===== config.mk =====
export PLATFORM = asap7
export DESIGN_NAME = dffrs_vector_sequencer
export DESIGN_NICKNAME = d
export VERILOG_FILES = /design/src/rtl/dffrs_vector_sequencer_pkg.sv /design/src/rtl/dffrs_vector_sequencer_ref.sv /design/src/rtl/dffrs_vector_sequencer.sv
export SDC_FILE = /design/constraint.sdc
export NUM_CORES = 1
export LEC_CHECK = 0
export ABC_AREA = 1
export BUFFER_PORTS_ARGS = -buffer_cell BUFx2_ASAP7_75t_R
export CORE_ASPECT_RATIO = 0.8
export CORE_MARGIN = 1.2
export CORE_UTILIZATION = 50
export CORNER = BC
export DETAILED_ROUTE_END_ITERATION = 12
export GPL_TIMING_DRIVEN = 0
export PLACE_DENSITY = 0.82
export SYNTH_ARGS = -nofsm -noshare
export SYNTH_HDL_FRONTEND = slang
export SYNTH_HIERARCHICAL = 1
export SYNTH_MINIMUM_KEEP_SIZE = 0
export SYNTH_SLANG_ARGS = --single-unit

===== constraint.sdc =====
# times in ps, capacitances in fF
create_clock -name CK -period 438 [get_ports CK]
set_input_delay 21.9 -clock CK [delete_from_list [all_inputs] [get_ports CK]]
set_output_delay 21.9 -clock CK [all_outputs]
set_load 1 [all_outputs]

===== src/rtl/dffrs_vector_sequencer_pkg.sv =====
// Shared types, pin/vector constants and the DFFRS expected-value function
// used by the vector sequencer and its reference model.
package dffrs_seq_pkg;

  typedef enum logic [1:0] {
    ST_IDLE   = 2'd0,
    ST_SETTLE = 2'd1,
    ST_SAMPLE = 2'd2,
    ST_DONE   = 2'd3
  } seq_state_e;

  // Bit positions of the cell pins inside a 4-bit vector index.
  localparam int unsigned VEC_D  = 3;
  localparam int unsigned VEC_RN = 2;
  localparam int unsigned VEC_SN = 1;
  localparam int unsigned VEC_CK = 0;

  localparam logic [3:0] VEC_LAST = 4'hF;

  localparam logic PIN_D_INACTIVE  = 1'b0;
  localparam logic PIN_RN_INACTIVE = 1'b1;
  localparam logic PIN_SN_INACTIVE = 1'b1;
  localparam logic PIN_CK_INACTIVE = 1'b0;

  // Packed in the same D/RN/SN/CK order as a vector index.
  localparam logic [3:0] PIN_RST_VEC = {PIN_D_INACTIVE, PIN_RN_INACTIVE,
                                        PIN_SN_INACTIVE, PIN_CK_INACTIVE};

  function automatic logic [1:0] dffrs_expected(input logic rn, input logic sn,
                                                input logic d, input logic ck_rise,
                                                input logic prev_q,
                                                input logic both_low_q,
                                                input logic both_low_qn);
    logic [1:0] pair;
    logic       q;
    q = prev_q;
    if (!rn) begin
      q = 1'b0;
    end else if (!sn) begin
      q = 1'b1;
    end else if (ck_rise) begin
      q = d;
    end
    pair = {q, ~q};
    if (!rn && !sn) begin
      pair = {both_low_q, both_low_qn};
    end
    return pair;
  endfunction

endpackage


===== src/rtl/dffrs_vector_sequencer_ref.sv =====
// Registered DFFRS reference model: updates its expected {Q,QN} on the same
// edge the sequencer drives a new vector.
module dffrs_ref_model
  import dffrs_seq_pkg::*;
#(
  parameter logic BOTH_LOW_Q  = 1'b1,
  parameter logic BOTH_LOW_QN = 1'b1
) (
  input  logic       clk,
  input  logic       rst,
  input  logic       load_i,
  input  logic [3:0] vec_i,
  input  logic       prev_ck_i,
  output logic       exp_q_o,
  output logic       exp_qn_o
);

  logic q_q;
  logic qn_q;
  logic ck_rise;

  assign ck_rise = ~prev_ck_i & vec_i[VEC_CK];

  always_ff @(posedge clk) begin
    if (rst) begin
      q_q  <= 1'b0;
      qn_q <= 1'b1;
    end else if (load_i) begin
      {q_q, qn_q} <= dffrs_expected(vec_i[VEC_RN], vec_i[VEC_SN], vec_i[VEC_D],
                                    ck_rise, q_q, BOTH_LOW_Q, BOTH_LOW_QN);
    end
  end

  assign exp_q_o  = q_q;
  assign exp_qn_o = qn_q;

endmodule


===== src/rtl/dffrs_vector_sequencer.sv =====
// On-clock stimulus sequencer for one DFFRS cell: walks all 16 pin vectors,
// samples Q/QN after a settle window and accumulates pass/fail results.
module dffrs_vector_sequencer
  import dffrs_seq_pkg::*;
#(
  parameter int unsigned SETTLE      = 2,
  parameter logic        BOTH_LOW_Q  = 1'b1,
  parameter logic        BOTH_LOW_QN = 1'b1
) (
  input  logic       CK,
  input  logic       RST,
  input  logic       START,
  output logic       D_O,
  output logic       RN_O,
  output logic       SN_O,
  output logic       CK_O,
  input  logic       Q_I,
  input  logic       QN_I,
  output logic       BUSY,
  output logic       DONE,
  output logic       PASS,
  output logic [4:0] ERR_CNT,
  output logic [3:0] FAIL_VEC,
  output logic [3:0] VEC_IDX
);

  localparam logic [3:0] CNT_RELOAD = 4'(SETTLE - 1);

  seq_state_e state_q;
  logic [3:0] vec_q;
  logic [3:0] pins_q;
  logic [3:0] cnt_q;
  logic [4:0] err_q;
  logic [3:0] fail_vec_q;
  logic       first_fail_q;
  logic       busy_q;
  logic       done_q;
  logic       pass_q;

  logic       accept;
  logic [3:0] vec_d;
  logic       prev_ck_d;
  logic       load_d;
  logic       exp_q;
  logic       exp_qn;
  logic       mismatch;

  assign accept    = START && (state_q == ST_IDLE || state_q == ST_DONE);
  assign vec_d     = accept ? 4'd0 : vec_q + 4'd1;
  // Vector 0 has no predecessor, so the model sees the clock pin as low.
  assign prev_ck_d = accept ? 1'b0 : pins_q[VEC_CK];
  assign load_d    = accept || (state_q == ST_SAMPLE && vec_q != VEC_LAST);
  assign mismatch  = {Q_I, QN_I} != {exp_q, exp_qn};

  dffrs_ref_model #(
    .BOTH_LOW_Q (BOTH_LOW_Q),
    .BOTH_LOW_QN(BOTH_LOW_QN)
  ) u_ref (
    .clk      (CK),
    .rst      (RST),
    .load_i   (load_d),
    .vec_i    (vec_d),
    .prev_ck_i(prev_ck_d),
    .exp_q_o  (exp_q),
    .exp_qn_o (exp_qn)
  );

  always_ff @(posedge CK) begin
    if (RST) begin
      state_q      <= ST_IDLE;
      vec_q        <= 4'd0;
      pins_q       <= PIN_RST_VEC;
      cnt_q        <= 4'd0;
      err_q        <= 5'd0;
      fail_vec_q   <= 4'd0;
      first_fail_q <= 1'b0;
      busy_q       <= 1'b0;
      done_q       <= 1'b0;
      pass_q       <= 1'b0;
    end else begin
      case (state_q)
        ST_IDLE, ST_DONE: begin
          if (START) begin
            state_q      <= ST_SETTLE;
            vec_q        <= vec_d;
            pins_q       <= vec_d;
            cnt_q        <= CNT_RELOAD;
            err_q        <= 5'd0;
            fail_vec_q   <= 4'd0;
            first_fail_q <= 1'b0;
            busy_q       <= 1'b1;
            done_q       <= 1'b0;
            pass_q       <= 1'b0;
          end
        end
        ST_SETTLE: begin
          if (cnt_q == 4'd0) begin
            state_q <= ST_SAMPLE;
          end else begin
            cnt_q <= cnt_q - 4'd1;
          end
        end
        ST_SAMPLE: begin
          if (mismatch) begin
            err_q <= err_q + 5'd1;
            if (!first_fail_q) begin
              first_fail_q <= 1'b1;
              fail_vec_q   <= vec_q;
            end
          end
          if (vec_q != VEC_LAST) begin
            state_q <= ST_SETTLE;
            vec_q   <= vec_d;
            pins_q  <= vec_d;
            cnt_q   <= CNT_RELOAD;
          end else begin
            // Last sample: fold in this vector's outcome before reporting.
            state_q <= ST_DONE;
            busy_q  <= 1'b0;
            done_q  <= 1'b1;
            pass_q  <= (err_q == 5'd0) && !mismatch;
          end
        end
        default: state_q <= ST_IDLE;
      endcase
    end
  end

  assign D_O      = pins_q[VEC_D];
  assign RN_O     = pins_q[VEC_RN];
  assign SN_O     = pins_q[VEC_SN];
  assign CK_O     = pins_q[VEC_CK];
  assign BUSY     = busy_q;
  assign DONE     = done_q;
  assign PASS     = pass_q;
  assign ERR_CNT  = err_q;
  assign FAIL_VEC = fail_vec_q;
  assign VEC_IDX  = vec_q;

endmodule


Word level (Yosys, flattened, before mapping)
Cells that the tools add are included.
{"block": "totals", "elab_cells": 86, "in_bits": 5, "out_inout_bits": 20, "ff_bits": 29}
{"block": "op_classes", "bitwise": 3, "n_addsub": 3, "eq_ne": 12, "muxes": 36, "reduce_logical": 20}
{"cell": "two-way mux 4 bit", "n": 9}
{"cell": "case mux 4 bit (2 select lines)", "n": 2}
{"cell": "two-way mux 1 bit", "n": 12}
{"cell": "inequality test 2 bit, second input constant", "n": 6}
{"cell": "case mux 4 bit (3 select lines)", "n": 1}
{"cell": "AND reduction 3 bit", "n": 4}
{"cell": "two-way mux 5 bit", "n": 2}
{"cell": "case mux 5 bit (2 select lines)", "n": 1}
{"cell": "two-way mux 2 bit", "n": 4}
{"cell": "case mux 1 bit (2 select lines)", "n": 4}
{"cell": "case mux 2 bit (3 select lines)", "n": 1}
{"cell": "adder 5 x 1 -> 5 bit, second input constant", "n": 1}
{"cell": "logical NOT 5 bit", "n": 1}
{"cell": "adder 4 x 1 -> 4 bit, second input constant", "n": 1}
{"cell": "== test 2 bit, second input constant", "n": 2}
{"cell": "logical AND 1 bit", "n": 4}
{"cell": "logical NOT 4 bit", "n": 1}
{"cell": "inequality test 4 bit, second input constant", "n": 1}
{"cell": "AND reduction 4 bit", "n": 1}
{"cell": "subtractor 4 x 1 -> 4 bit, second input constant", "n": 1}
{"cell": "logical NOT 1 bit", "n": 3}
{"cell": "== test 2 x 1 -> 1 bit, second input constant", "n": 1}
{"cell": "logical NOT 2 bit", "n": 1}
{"cell": "logical OR 1 bit", "n": 2}
{"cell": "other kinds (7)", "n": 8}

Longest topological paths before layout
Gate-level depths: netlist of the first run.
{"block": "depth", "word_depth": 13, "mapped_depth": 10, "depth_no_buf": 10}

Modules after synthesis
The synthesis of the first run kept the hierarchy.
{"module": "dffrs_vector_sequencer", "seq_area_each_um2": 7.290, "area_each_um2": 23.605, "cells_per_inst": 188, "n_inst": 1}
{"module": "dffrs_ref_model", "seq_area_each_um2": 0.583, "area_each_um2": 2.318, "cells_per_inst": 22, "n_inst": 1}

Least setup slack after synthesis of the first run
OpenSTA, ideal clock, no wires.
{"block": "synth_timing", "path_kind": "reg2reg", "start": "register state_q[1]", "end": "register u_ref.q_q, in the netlist u_ref/exp_q_o", "t_arrival_ps": 189.7, "path_slack_ps": 232.9, "t_required_ps": 422.6, "stages_incl_launch_ff": 10, "synth_period_minus_slack_ps": 205.1, "setup_ps": 15.4, "path_buffers": 0, "path_cell_list": "DFFHQNx1 INVx3 NAND2x2 NOR2x2 AOI21x1 NAND2x2 INVx3 INVx1 AO21x1 AOI21x1"}
{"block": "synth_between", "elab_cells_between_ends": 20, "classes_between": "eq/ne (2); mux (8); bitwise (2); reduce/logical (8)"}
{"element": "start: declaration", "line_no": "dffrs_vector_sequencer.sv:29", "rtl": "seq_state_e state_q;"}
{"element": "start signal: assignment", "line_no": "dffrs_vector_sequencer.sv:70", "rtl": "state_q <= ST_IDLE;"}
{"element": "start signal: assignment", "line_no": "dffrs_vector_sequencer.sv:84", "rtl": "state_q <= ST_SETTLE;"}
{"element": "start signal: assignment", "line_no": "dffrs_vector_sequencer.sv:98", "rtl": "state_q <= ST_SAMPLE;"}
{"element": "== test 2 bit / logical NOT 2 bit (equally long branches)", "line_no": "dffrs_vector_sequencer.sv:48", "rtl": "assign accept = START && (state_q == ST_IDLE || state_q == ST_DONE);"}
{"element": "logical OR 1 bit", "line_no": "dffrs_vector_sequencer.sv:48"}
{"element": "logical AND 1 bit", "line_no": "dffrs_vector_sequencer.sv:48"}
{"element": "logical OR 1 bit (*)", "line_no": "dffrs_vector_sequencer.sv:52", "rtl": "assign load_d = accept || (state_q == ST_SAMPLE && vec_q != VEC_LAST);"}
{"element": "net load_d", "line_no": "dffrs_vector_sequencer.sv:43", "rtl": "logic load_d;"}
{"element": "end signal: assignment", "line_no": "dffrs_vector_sequencer_ref.sv:29", "rtl": "{q_q, qn_q} <= dffrs_expected(vec_i[VEC_RN], vec_i[VEC_SN], vec_i[VEC_D],"}
{"element": "end: declaration", "line_no": "dffrs_vector_sequencer_ref.sv:18", "rtl": "logic q_q;"}
Mark *: on every way through the listed nets, which the timed path passes. The rest lies on a longest branch. The select of a mux whose other input is x is not followed.
A chain may end at the register's enable or synchronous reset.

Final worst setup path of the first run
Same ends and word-level chain as after synthesis.

==> report_table.html, run 1 <==
<table>
<tr><th>Metric</th><th>Value</th></tr>
<tr><th colspan="2">Synth</th></tr>
<tr><td>Average cell area after synthesis</td><td>0.1234 sq um</td></tr>
<tr><td>Number of warnings issued by yosys</td><td>33</td></tr>
<tr><td>Cell area after synthesis</td><td>25.92 sq um</td></tr>
<tr><td>Sequential cell area fraction in the yosys report</td><td>30.37%</td></tr>
<tr><td>Share of the synthesized area in the top cell type</td><td>30.37%</td></tr>
<tr><td>Synthesized netlist cell count</td><td>210</td></tr>
<tr><td>Number of distinct library cells after synthesis</td><td>25</td></tr>
<tr><td>Synthesized netlist net count</td><td>215</td></tr>
<tr><td>Post-synthesis register bit count</td><td>27</td></tr>
<tr><td>Synth area leaders</td><td>DFFHQNx1_ASAP7_75t_R, OAI21x1_ASAP7_75t_R, AOI21x1_ASAP7_75t_R, NOR2x2_ASAP7_75t_R, NAND2x1_ASAP7_75t_R</td></tr>
<tr><td>Cell taking the most area after synthesis</td><td>DFFHQNx1_ASAP7_75t_R</td></tr>
<tr><th colspan="2">STA</th></tr>
<tr><td>Finish-stage setup viols</td><td>0</td></tr>
<tr><td>Setup repair after global routing missed its margin</td><td>false</td></tr>
<tr><td>Minimum setup slack in the final design</td><td>222.1 ps</td></tr>
<tr><td>Final-report hold violation count</td><td>0</td></tr>
<tr><td>Aggregate negative setup slack</td><td>0 ps</td></tr>
<tr><td>Clock period minus final worst setup slack</td><td>215.9 ps</td></tr>
<tr><td>Final max-slew violation count</td><td>0</td></tr>
<tr><td>Pin slew with the least headroom to its limit</td><td>56.26 ps</td></tr>
<tr><td>Post-route fraction of the period consumed by the critical path</td><td>49.29%</td></tr>
<tr><td>Highest Clock Rate</td><td>4.632 GHz</td></tr>
<tr><td>Slew HR</td><td>82.42%</td></tr>
<tr><td>Worst setup skew after layout</td><td>3.371 ps</td></tr>
<tr><th colspan="2">Setup path</th></tr>
<tr><td>Worst reg2reg startpoint</td><td>state_q[1]</td></tr>
<tr><td>Cell depth of the worst flop-to-flop path</td><td>9</td></tr>
<tr><td>Required time worst endpoint</td><td>470 ps</td></tr>
<tr><td>Critical path buffer and inverter count</td><td>3</td></tr>
<tr><td>Worst Setup Path Type</td><td>reg -&gt; reg</td></tr>
<tr><td>Biggest fanout along the worst timing path</td><td>8</td></tr>
<tr><td>Worst endpoint data arrival time</td><td>248 ps</td></tr>
<tr><td>Slack of the worst reg-to-reg path</td><td>222 ps</td></tr>
<tr><td>Family of cells with the greatest summed delay on the critical path</td><td>flip-flops</td></tr>
<tr><td>Cell breakdown of the critical path</td><td>INVx3 &gt; NAND2x2 &gt; NOR2x2 &gt; AOI21x1 &gt; NAND2x2 &gt; INVx3 &gt; INVx1 &gt; AO21x1 &gt; AOI21x1</td></tr>
<tr><td>Setup crit end kind</td><td>flip-flop</td></tr>
<tr><td>Worst reg2reg endpoint</td><td>u_ref/exp_q_o</td></tr>
<tr><td>Critical-path cell with the highest stage delay</td><td>DFFHQNx1_ASAP7_75t_R</td></tr>
<tr><td>Worst Setup Start Kind</td><td>flip-flop</td></tr>
<tr><td>CP max stage delay</td><td>61 ps</td></tr>
<tr><th colspan="2">Drt</th></tr>
<tr><td>Count of vias placed by the detailed router</td><td>1,736</td></tr>
<tr><td>Routed wire length</td><td>422 um</td></tr>
<tr><td>Post-route DRC</td><td>0</td></tr>
<tr><td>Initial DRT Pass Iterations</td><td>2</td></tr>
<tr><td>Number of antenna-violating nets in the routed design</td><td>0</td></tr>
<tr><td>Average wire length per cell after detail routing</td><td>1.481 um</td></tr>
<tr><td>Detailed Route Iter0 Violations</td><td>23</td></tr>
<tr><td>Via density per instance</td><td>6.091</td></tr>
<tr><th colspan="2">Power and ir drop</th></tr>
<tr><td>Power per cell area</td><td>9347 nW/um^2</td></tr>
<tr><td>Maximum ir drop on the vdd rail</td><td>3195 uV</td></tr>
<tr><td>Leak Pwr</td><td>17.63 nW</td></tr>
<tr><th colspan="2">Clock network</th></tr>
<tr><td>Number of sinks handled by clock tree synthesis</td><td>27</td></tr>
<tr><td>Clock slew seen by the registers of the worst setup and hold paths</td><td>33 ps</td></tr>
<tr><td>Insertion delay of the later-clocked pin in the worst-skew pair</td><td>38 ps</td></tr>
<tr><td>Root buffer cell</td><td>BUFx2_ASAP7_75t_R</td></tr>
<tr><td>Clock tree from TritonCTS</td><td>built</td></tr>
<tr><td>Number of CTS-inserted buffers</td><td>3</td></tr>
<tr><td>PostCTS Resize Cnt</td><td>0</td></tr>
<tr><td>Count of H-tree levels built during CTS</td><td>1</td></tr>
<tr><td>Clk buf depth</td><td>2</td></tr>
<tr><th colspan="2">GRT</th></tr>
<tr><td>Overflow left after global routing</td><td>0</td></tr>
<tr><td>Pin count of the biggest net entering global routing</td><td>15</td></tr>
<tr><td>All-layer global routing usage</td><td>5.876%</td></tr>
<tr><td>Via count of the first global-routing pass</td><td>1,557</td></tr>
<tr><td>Global-route wire length before repair</td><td>702 um</td></tr>
<tr><th colspan="2">Layout</th></tr>
<tr><td>Share of final-layout standard cells stronger than drive strength 1</td><td>32.64%</td></tr>
<tr><td>Antenna diodes</td><td>0</td></tr>
<tr><td>Area of all placed cells without fillers</td><td>29.38 sq um</td></tr>
<tr><td>Number of cells in the finished layout apart from fillers</td><td>285</td></tr>
<tr><td>Area growth, synth to finish</td><td>13.33%</td></tr>
<tr><td>Most common cell after layout, fill and taps aside</td><td>BUFx2_ASAP7_75t_R</td></tr>
<tr><td>Highest-count cells in the layout ignoring fill and taps</td><td>BUFx2_ASAP7_75t_R, INVx1_ASAP7_75t_R, DFFHQNx1_ASAP7_75t_R</td></tr>
<tr><td>Final net count</td><td>245</td></tr>
<tr><th colspan="2">Worst hold path</th></tr>
<tr><td>Worst hold path class</td><td>in -&gt; reg</td></tr>
<tr><td>Hold Path Depth</td><td>4</td></tr>
<tr><td>Startpoint of the worst hold path</td><td>RST</td></tr>
<tr><td>Worst hold endpoint</td><td>u_ref/exp_qn_o</td></tr>
<tr><th colspan="2">Die</th></tr>
<tr><td>Die span in y</td><td>8.840 um</td></tr>
<tr><td>Initial standard-cell utilization of the core</td><td>52.23%</td></tr>
<tr><td>Core Rows</td><td>23</td></tr>
<tr><td>DIE WIDTH</td><td>10.45 um</td></tr>
<tr><td>Core area</td><td>49.63 sq um</td></tr>
<tr><td>Area enclosed by the die boundary</td><td>92.38 sq um</td></tr>
<tr><td>Number of placed I/O pins</td><td>25</td></tr>
<tr><th colspan="2">Placement</th></tr>
<tr><td>Port Buf Inserts</td><td>24</td></tr>
<tr><td>Post-detailed-placement half-perimeter wirelength</td><td>336 um</td></tr>
<tr><td>Global placement routability congestion</td><td>0.5443</td></tr>
<tr><td>Pre-CTS setup slack</td><td>221.0 ps</td></tr>
<tr><td>Cell Count Post-Placement</td><td>280</td></tr>
<tr><td>Post-place instance area</td><td>29.01 sq um</td></tr>
<tr><th colspan="2">Outcome</th></tr>
<tr><td>Result of the run</td><td>completed</td></tr>
<tr><th colspan="2">Flow run</th></tr>
<tr><td>Max_cap viols</td><td>0</td></tr>
</table>
==> state kept, by name, summed over array words and instances, names as in the netlist <==
signal and flops:
state_q 2, pins_q 2, first_fail_q 1, DONE 1, ERR_CNT 5, u_ref/exp_qn_o 1
FAIL_VEC 4, PASS 1, BUSY 1, cnt_q 4, u_ref/exp_q_o 1, VEC_IDX 4
==> how the worst max path moves through the flow <==
stage                          to  cells past startpoint       start
finish              u_ref/exp_q_o                      9  state_q[1]
global route        u_ref/exp_q_o                      9  state_q[1]
CTS                 u_ref/exp_q_o                      9  state_q[1]
detailed placement  u_ref/exp_q_o                      9  state_q[1]
global placement    u_ref/exp_q_o                      9  state_q[1]
floorplan           u_ref/exp_q_o                      9  state_q[1]
==> synth_stat cells <==
library cell / count
XOR2x2_ASAP7_75t_R: 3
AOI21x1_ASAP7_75t_R: 24
INVx3_ASAP7_75t_R: 2
NOR2x1_ASAP7_75t_R: 16
DFFHQNx1_ASAP7_75t_R: 27
NAND3x1_ASAP7_75t_R: 8
BUFx3_ASAP7_75t_R: 1
NAND2x1_ASAP7_75t_R: 18
NAND2x2_ASAP7_75t_R: 5
OA21x2_ASAP7_75t_R: 6
OR3x1_ASAP7_75t_R: 1
AND2x2_ASAP7_75t_R: 6
OR4x1_ASAP7_75t_R: 1
NOR3x1_ASAP7_75t_R: 2
INVx1_ASAP7_75t_R: 30
OAI21x1_ASAP7_75t_R: 25
NOR2x2_ASAP7_75t_R: 12
AO21x1_ASAP7_75t_R: 5
AND3x1_ASAP7_75t_R: 4
OA211x2_ASAP7_75t_R: 1
BUFx2_ASAP7_75t_R: 5
INVx2_ASAP7_75t_R: 4
OR2x2_ASAP7_75t_R: 1
XNOR2x2_ASAP7_75t_R: 1
INVx4_ASAP7_75t_R: 2
==> power breakdown <==
part	total [mW]	internal [mW]	switching (mW)
logic	0.117	0.0416	0.0757
clock network	0.0407	0.0123	0.0283
registers	0.117	0.107	0.00996
total	0.275	0.161	0.114
==> kinds of logic (layout without fill, tap and decap cells) <==
logic type      Yosys count  count (layout)  synth area share (%)
flops                    27              27                 30.37
simple gates             74              74                 31.66
compound gates           61              61                 26.55
xor+xnor                  4               4                 2.475
buf+inv                  44              73                 8.943
==> worst register-to-register path, stage delays in order (launching register included) <==
cell and delay (ps):
DFFHQNx1_ASAP7_75t_R 61, INVx3_ASAP7_75t_R 12, NAND2x2_ASAP7_75t_R 18, NOR2x2_ASAP7_75t_R 15
AOI21x1_ASAP7_75t_R 22, NAND2x2_ASAP7_75t_R 24, INVx3_ASAP7_75t_R 14, INVx1_ASAP7_75t_R 14
AO21x1_ASAP7_75t_R 20, AOI21x1_ASAP7_75t_R 9
==> per-layer routing <==
metal	share of wire (%)	global-route usage, %	wire length, um
M7	0	0	0
M4	7.8	2.216	33
M6	0	0	0
M5	3.8	1.791	16
M3	45	10.86	188
M2	43	13.78	183
==> stage by stage <==
step	utilization, %	power (mW)	hold WS (ps)
after floorplan	-	0.2216	21.87
after global placement	58.46	0.2369	37.70
after detailed placement	58.46	0.2377	37.89
after CTS	59.20	0.2760	5.530
after global routing	59.20	0.2841	5.786
final	59.20	0.2746	6.107
==> final cells by class <==
class	count	area (sq um)
Buffer	6	0.4520
Clock buffer	4	0.2916
Fill cell	297	20.25
Inverter	38	1.866
Multi-Input combinational cell	139	15.73
Sequential cell	27	7.873
Tap cell	46	1.341
Timing Repair Buffer	25	1.823
==> repair_timing <==
item	in CTS	in global routing
hold endpoints to repair	2	0
hold buffers	1	0
endpoints found under the setup margin	0	0
setup buffers	0	0
Power figures use the tool's default switching activity.
==> run 2: changes to the inputs <==
- clock period: 438 -> 200 ps (I/O delays scaled with it)
==> run 2 against run 1 <==
  * Clock power is 120% higher
  * Maximum frequency is 10% higher
  * Total power is 120% higher
  * Via count is 1.4% higher
  * Utilization is 1.7 points higher
  * Register-to-register slack worse by 220 ps
  * Non-clock buffer count is 8 higher
  * Worst hold slack worse by 0.65 ps
  * Cell area is 2.8% higher
==> report_table.html, run 2 (synthesized netlist as in run 1, its figures left out) <==
<table>
<tr><th>Metric</th><th>Value</th></tr>
<tr><th colspan="2">Clock network</th></tr>
<tr><td>Root buffer cell</td><td>BUFx2_ASAP7_75t_R</td></tr>
<tr><td>Number of CTS-inserted buffers</td><td>3 (unchanged)</td></tr>
<tr><td>Insertion delay of the later-clocked pin in the worst-skew pair</td><td>38 ps (about the same)</td></tr>
<tr><td>Count of H-tree levels built during CTS</td><td>1 (unchanged)</td></tr>
<tr><td>Clock slew seen by the registers of the worst setup and hold paths</td><td>33 ps (about the same)</td></tr>
<tr><td>Number of sinks handled by clock tree synthesis</td><td>27 (unchanged)</td></tr>
<tr><td>Clock tree from TritonCTS</td><td>built</td></tr>
<tr><td>Clk buf depth</td><td>2 (unchanged)</td></tr>
<tr><th colspan="2">Drt</th></tr>
<tr><td>Count of vias placed by the detailed router</td><td>1,760 (+1.4%)</td></tr>
<tr><td>Number of antenna-violating nets in the routed design</td><td>0 (unchanged)</td></tr>
<tr><td>Initial DRT Pass Iterations</td><td>2 (unchanged)</td></tr>
<tr><td>M3 wire len</td><td>186 um (-1.1%)</td></tr>
<tr><td>Detailed-routing wirelength on M2</td><td>187 um (+2.2%)</td></tr>
<tr><td>Routed wire length</td><td>419 um (-0.71%)</td></tr>
<tr><td>Via density per instance</td><td>6.007 (-1.4%)</td></tr>
<tr><td>M4 WL post-DR</td><td>29 um (-12%)</td></tr>
<tr><td>Average wire length per cell after detail routing</td><td>1.430 um (-3.4%)</td></tr>
<tr><td>Post-route DRC</td><td>0 (unchanged)</td></tr>
<tr><td>Detailed Route Iter0 Violations</td><td>20 (-13%)</td></tr>
<tr><th colspan="2">Die</th></tr>
<tr><td>Initial standard-cell utilization of the core</td><td>52.23% (unchanged)</td></tr>
<tr><td>Die span in y</td><td>8.840 um (unchanged)</td></tr>
<tr><td>Core area</td><td>49.63 sq um (unchanged)</td></tr>
<tr><td>Area enclosed by the die boundary</td><td>92.38 sq um (unchanged)</td></tr>
<tr><td>Core Rows</td><td>23 (unchanged)</td></tr>
<tr><td>Number of placed I/O pins</td><td>25 (unchanged)</td></tr>
<tr><td>DIE WIDTH</td><td>10.45 um (unchanged)</td></tr>
<tr><th colspan="2">Layout</th></tr>
<tr><td>Area of all placed cells without fillers</td><td>30.21 sq um (+2.8%)</td></tr>
<tr><td>Largest register FFs</td><td>5 (unchanged)</td></tr>
<tr><td>Final net count</td><td>253 (+3.3%)</td></tr>
<tr><td>Total area of multi-input combinational cells</td><td>15.79 sq um (+0.37%)</td></tr>
<tr><td>Fin util</td><td>60.87% (+1.7 points)</td></tr>
<tr><td>Share of final-layout standard cells stronger than drive strength 1</td><td>36.44% (+3.8 points)</td></tr>
<tr><td>Sequential cell area</td><td>7.917 sq um (+0.56%)</td></tr>
<tr><td>Area growth, synth to finish</td><td>16.54%</td></tr>
<tr><td>Filler cells</td><td>286 (-3.7%)</td></tr>
<tr><td>Most common cell after layout, fill and taps aside</td><td>BUFx2_ASAP7_75t_R</td></tr>
<tr><td>Highest-count cells in the layout ignoring fill and taps</td><td>BUFx2_ASAP7_75t_R, INVx1_ASAP7_75t_R, OAI21x1_ASAP7_75t_R</td></tr>
<tr><td>Antenna diodes</td><td>0 (unchanged)</td></tr>
<tr><th colspan="2">Setup path</th></tr>
<tr><td>Required time worst endpoint</td><td>231 ps (-239 ps)</td></tr>
<tr><td>Worst Setup Start Kind</td><td>flip-flop</td></tr>
<tr><td>Biggest fanout along the worst timing path</td><td>6 (-2)</td></tr>
<tr><td>Setup crit end kind</td><td>flip-flop</td></tr>
<tr><td>Cell depth of the worst flop-to-flop path</td><td>9 (unchanged)</td></tr>
<tr><td>Worst Setup Path Type</td><td>reg -&gt; reg</td></tr>
<tr><td>Worst endpoint data arrival time</td><td>227 ps (-21 ps)</td></tr>
<tr><th colspan="2">STA</th></tr>
<tr><td>Aggregate negative setup slack</td><td>0 ps (unchanged)</td></tr>
<tr><td>Slew HR</td><td>82.91% (+0.49 points)</td></tr>
<tr><td>Highest Clock Rate</td><td>5.110 GHz (+10%)</td></tr>
<tr><td>Final max-slew violation count</td><td>0 (unchanged)</td></tr>
<tr><td>Worst setup skew after layout</td><td>4.094 ps (+0.7223 ps)</td></tr>
<tr><td>Setup repair after global routing missed its margin</td><td>true</td></tr>
<tr><td>Final-report hold violation count</td><td>0 (unchanged)</td></tr>
<tr><td>Minimum setup slack in the final design</td><td>4.309 ps (-217.8 ps)</td></tr>
<tr><td>Post-route fraction of the period consumed by the critical path</td><td>97.85% (+49 points)</td></tr>
<tr><td>Clock period minus final worst setup slack</td><td>195.7 ps (-20.21 ps)</td></tr>
<tr><td>Finish-stage setup viols</td><td>0 (unchanged)</td></tr>
<tr><td>Pin slew with the least headroom to its limit</td><td>54.68 ps (-1.582 ps)</td></tr>
<tr><th colspan="2">GRT</th></tr>
<tr><td>Via count of the first global-routing pass</td><td>1,596 (+2.5%)</td></tr>
<tr><td>Global-route wire length before repair</td><td>724 um (+3.1%)</td></tr>
<tr><td>All-layer global routing usage</td><td>5.961% (+0.085 points)</td></tr>
<tr><td>Pin count of the biggest net entering global routing</td><td>15 (unchanged)</td></tr>
<tr><td>Overflow left after global routing</td><td>0 (unchanged)</td></tr>
<tr><th colspan="2">Flow run</th></tr>
<tr><td>Max_cap viols</td><td>0 (unchanged)</td></tr>
<tr><th colspan="2">Power and ir drop</th></tr>
<tr><td>Combinational Power Share</td><td>44.1% (+1.4 points)</td></tr>
<tr><td>Sequential power share</td><td>41.6% (-0.9 points)</td></tr>
<tr><td>NetSw</td><td>0.2525 mW (+120%)</td></tr>
<tr><td>Leak Pwr</td><td>18.56 nW (+5.2%)</td></tr>
<tr><td>Maximum ir drop on the vdd rail</td><td>6687 uV (+110%)</td></tr>
<tr><td>Net switching fraction of the power</td><td>40.96% (-0.55 points)</td></tr>
<tr><td>Clk pwr share</td><td>14.3% (-0.5 points)</td></tr>
<tr><td>Internal power contribution</td><td>0.3640 mW (+130%)</td></tr>
<tr><td>Power per cell area</td><td>20,410 nW/um^2 (+120%)</td></tr>
<tr><th colspan="2">Placement</th></tr>
<tr><td>Post-place instance area</td><td>29.04 sq um (+0.10%)</td></tr>
<tr><td>Post-detailed-placement half-perimeter wirelength</td><td>336.4 um (+0.12%)</td></tr>
<tr><td>Pre-CTS setup slack</td><td>-10.50 ps (-231.5 ps)</td></tr>
<tr><td>Port Buf Inserts</td><td>24 (unchanged)</td></tr>
<tr><td>Global placement routability congestion</td><td>0.5406 (-0.68%)</td></tr>
<tr><th colspan="2">Outcome</th></tr>
<tr><td>Result of the run</td><td>completed</td></tr>
<tr><th colspan="2">Worst hold path</th></tr>
<tr><td>Hold Path Depth</td><td>4 (unchanged)</td></tr>
<tr><td>Worst hold path class</td><td>in -&gt; reg</td></tr>
</table>
[run 2: area by class of cell]
class | count | area share (%)
multi-input combinational | 139 | 52.27
timing repair buffer | 33 | 8.446
clock buffer | 4 | 0.9652
sequential | 27 | 26.21
tap | 46 | 4.440
buffer | 6 | 1.496
inverter | 38 | 6.178
[run 2: critical path: stages, from the launching register on]
cell	delay (ps)
DFFHQNx2_ASAP7_75t_R	53
BUFx6f_ASAP7_75t_R	18
NOR2x2_ASAP7_75t_R	14
NOR2x1_ASAP7_75t_R	20
NAND2x2_ASAP7_75t_R	19
NAND2x2_ASAP7_75t_R	11
INVx3_ASAP7_75t_R	9
INVx1_ASAP7_75t_R	13
AO21x1_ASAP7_75t_R	20
AOI21x1_ASAP7_75t_R	9
[run 2: what timing repair did]
action                                  CTS  global route
hold endpoints to repair                  3             0
endpoints found under the setup margin    2             8
hold buffers                              3             0
resized for setup                         1             1
setup buffers                             3             3
pin swaps                                 2             1
[run 2: path summary, 6_finish.rpt]
kind,end,slack (ps),from
max,u_ref/exp_q_o,4,state_q[1]
min,DONE,5,START
max reg2reg,u_ref/exp_q_o,4,state_q[1]
min reg2reg,FAIL_VEC[2],45,FAIL_VEC[2]
[run 2: power by group through the flow]
stage               logic, mW  registers [mW]  clock network, mW
detailed placement      0.257           0.264                  0
finish                  0.272           0.256             0.0882
floorplan               0.223           0.263                  0
global route            0.286           0.258             0.0948
global placement        0.256           0.264                  0
CTS                     0.266           0.257             0.0898
[run 2: stage by stage]
stage / total power [mW] / cells / hold slack [ps]
after global routing: 0.6385 / 293 / 5.497
final: 0.6166 / 293 / 5.453
after floorplan: 0.4859 / 210 / 9.972
after global placement: 0.5195 / 280 / 25.85
after detailed placement: 0.5213 / 280 / 25.95
after CTS: 0.6130 / 290 / 5.135
[run 2: per-layer routing]
layer / share of wire, % / vias up / global-route usage [%]
M1: - / 738 / -
M2: 45 / 936 / 14.76
M3: 44 / 69 / 10.79
M4: 6.9 / 17 / 1.956
M5: 3.8 / 0 / 1.516
M6: 0 / 0 / 0
M7: 0 / - / 0
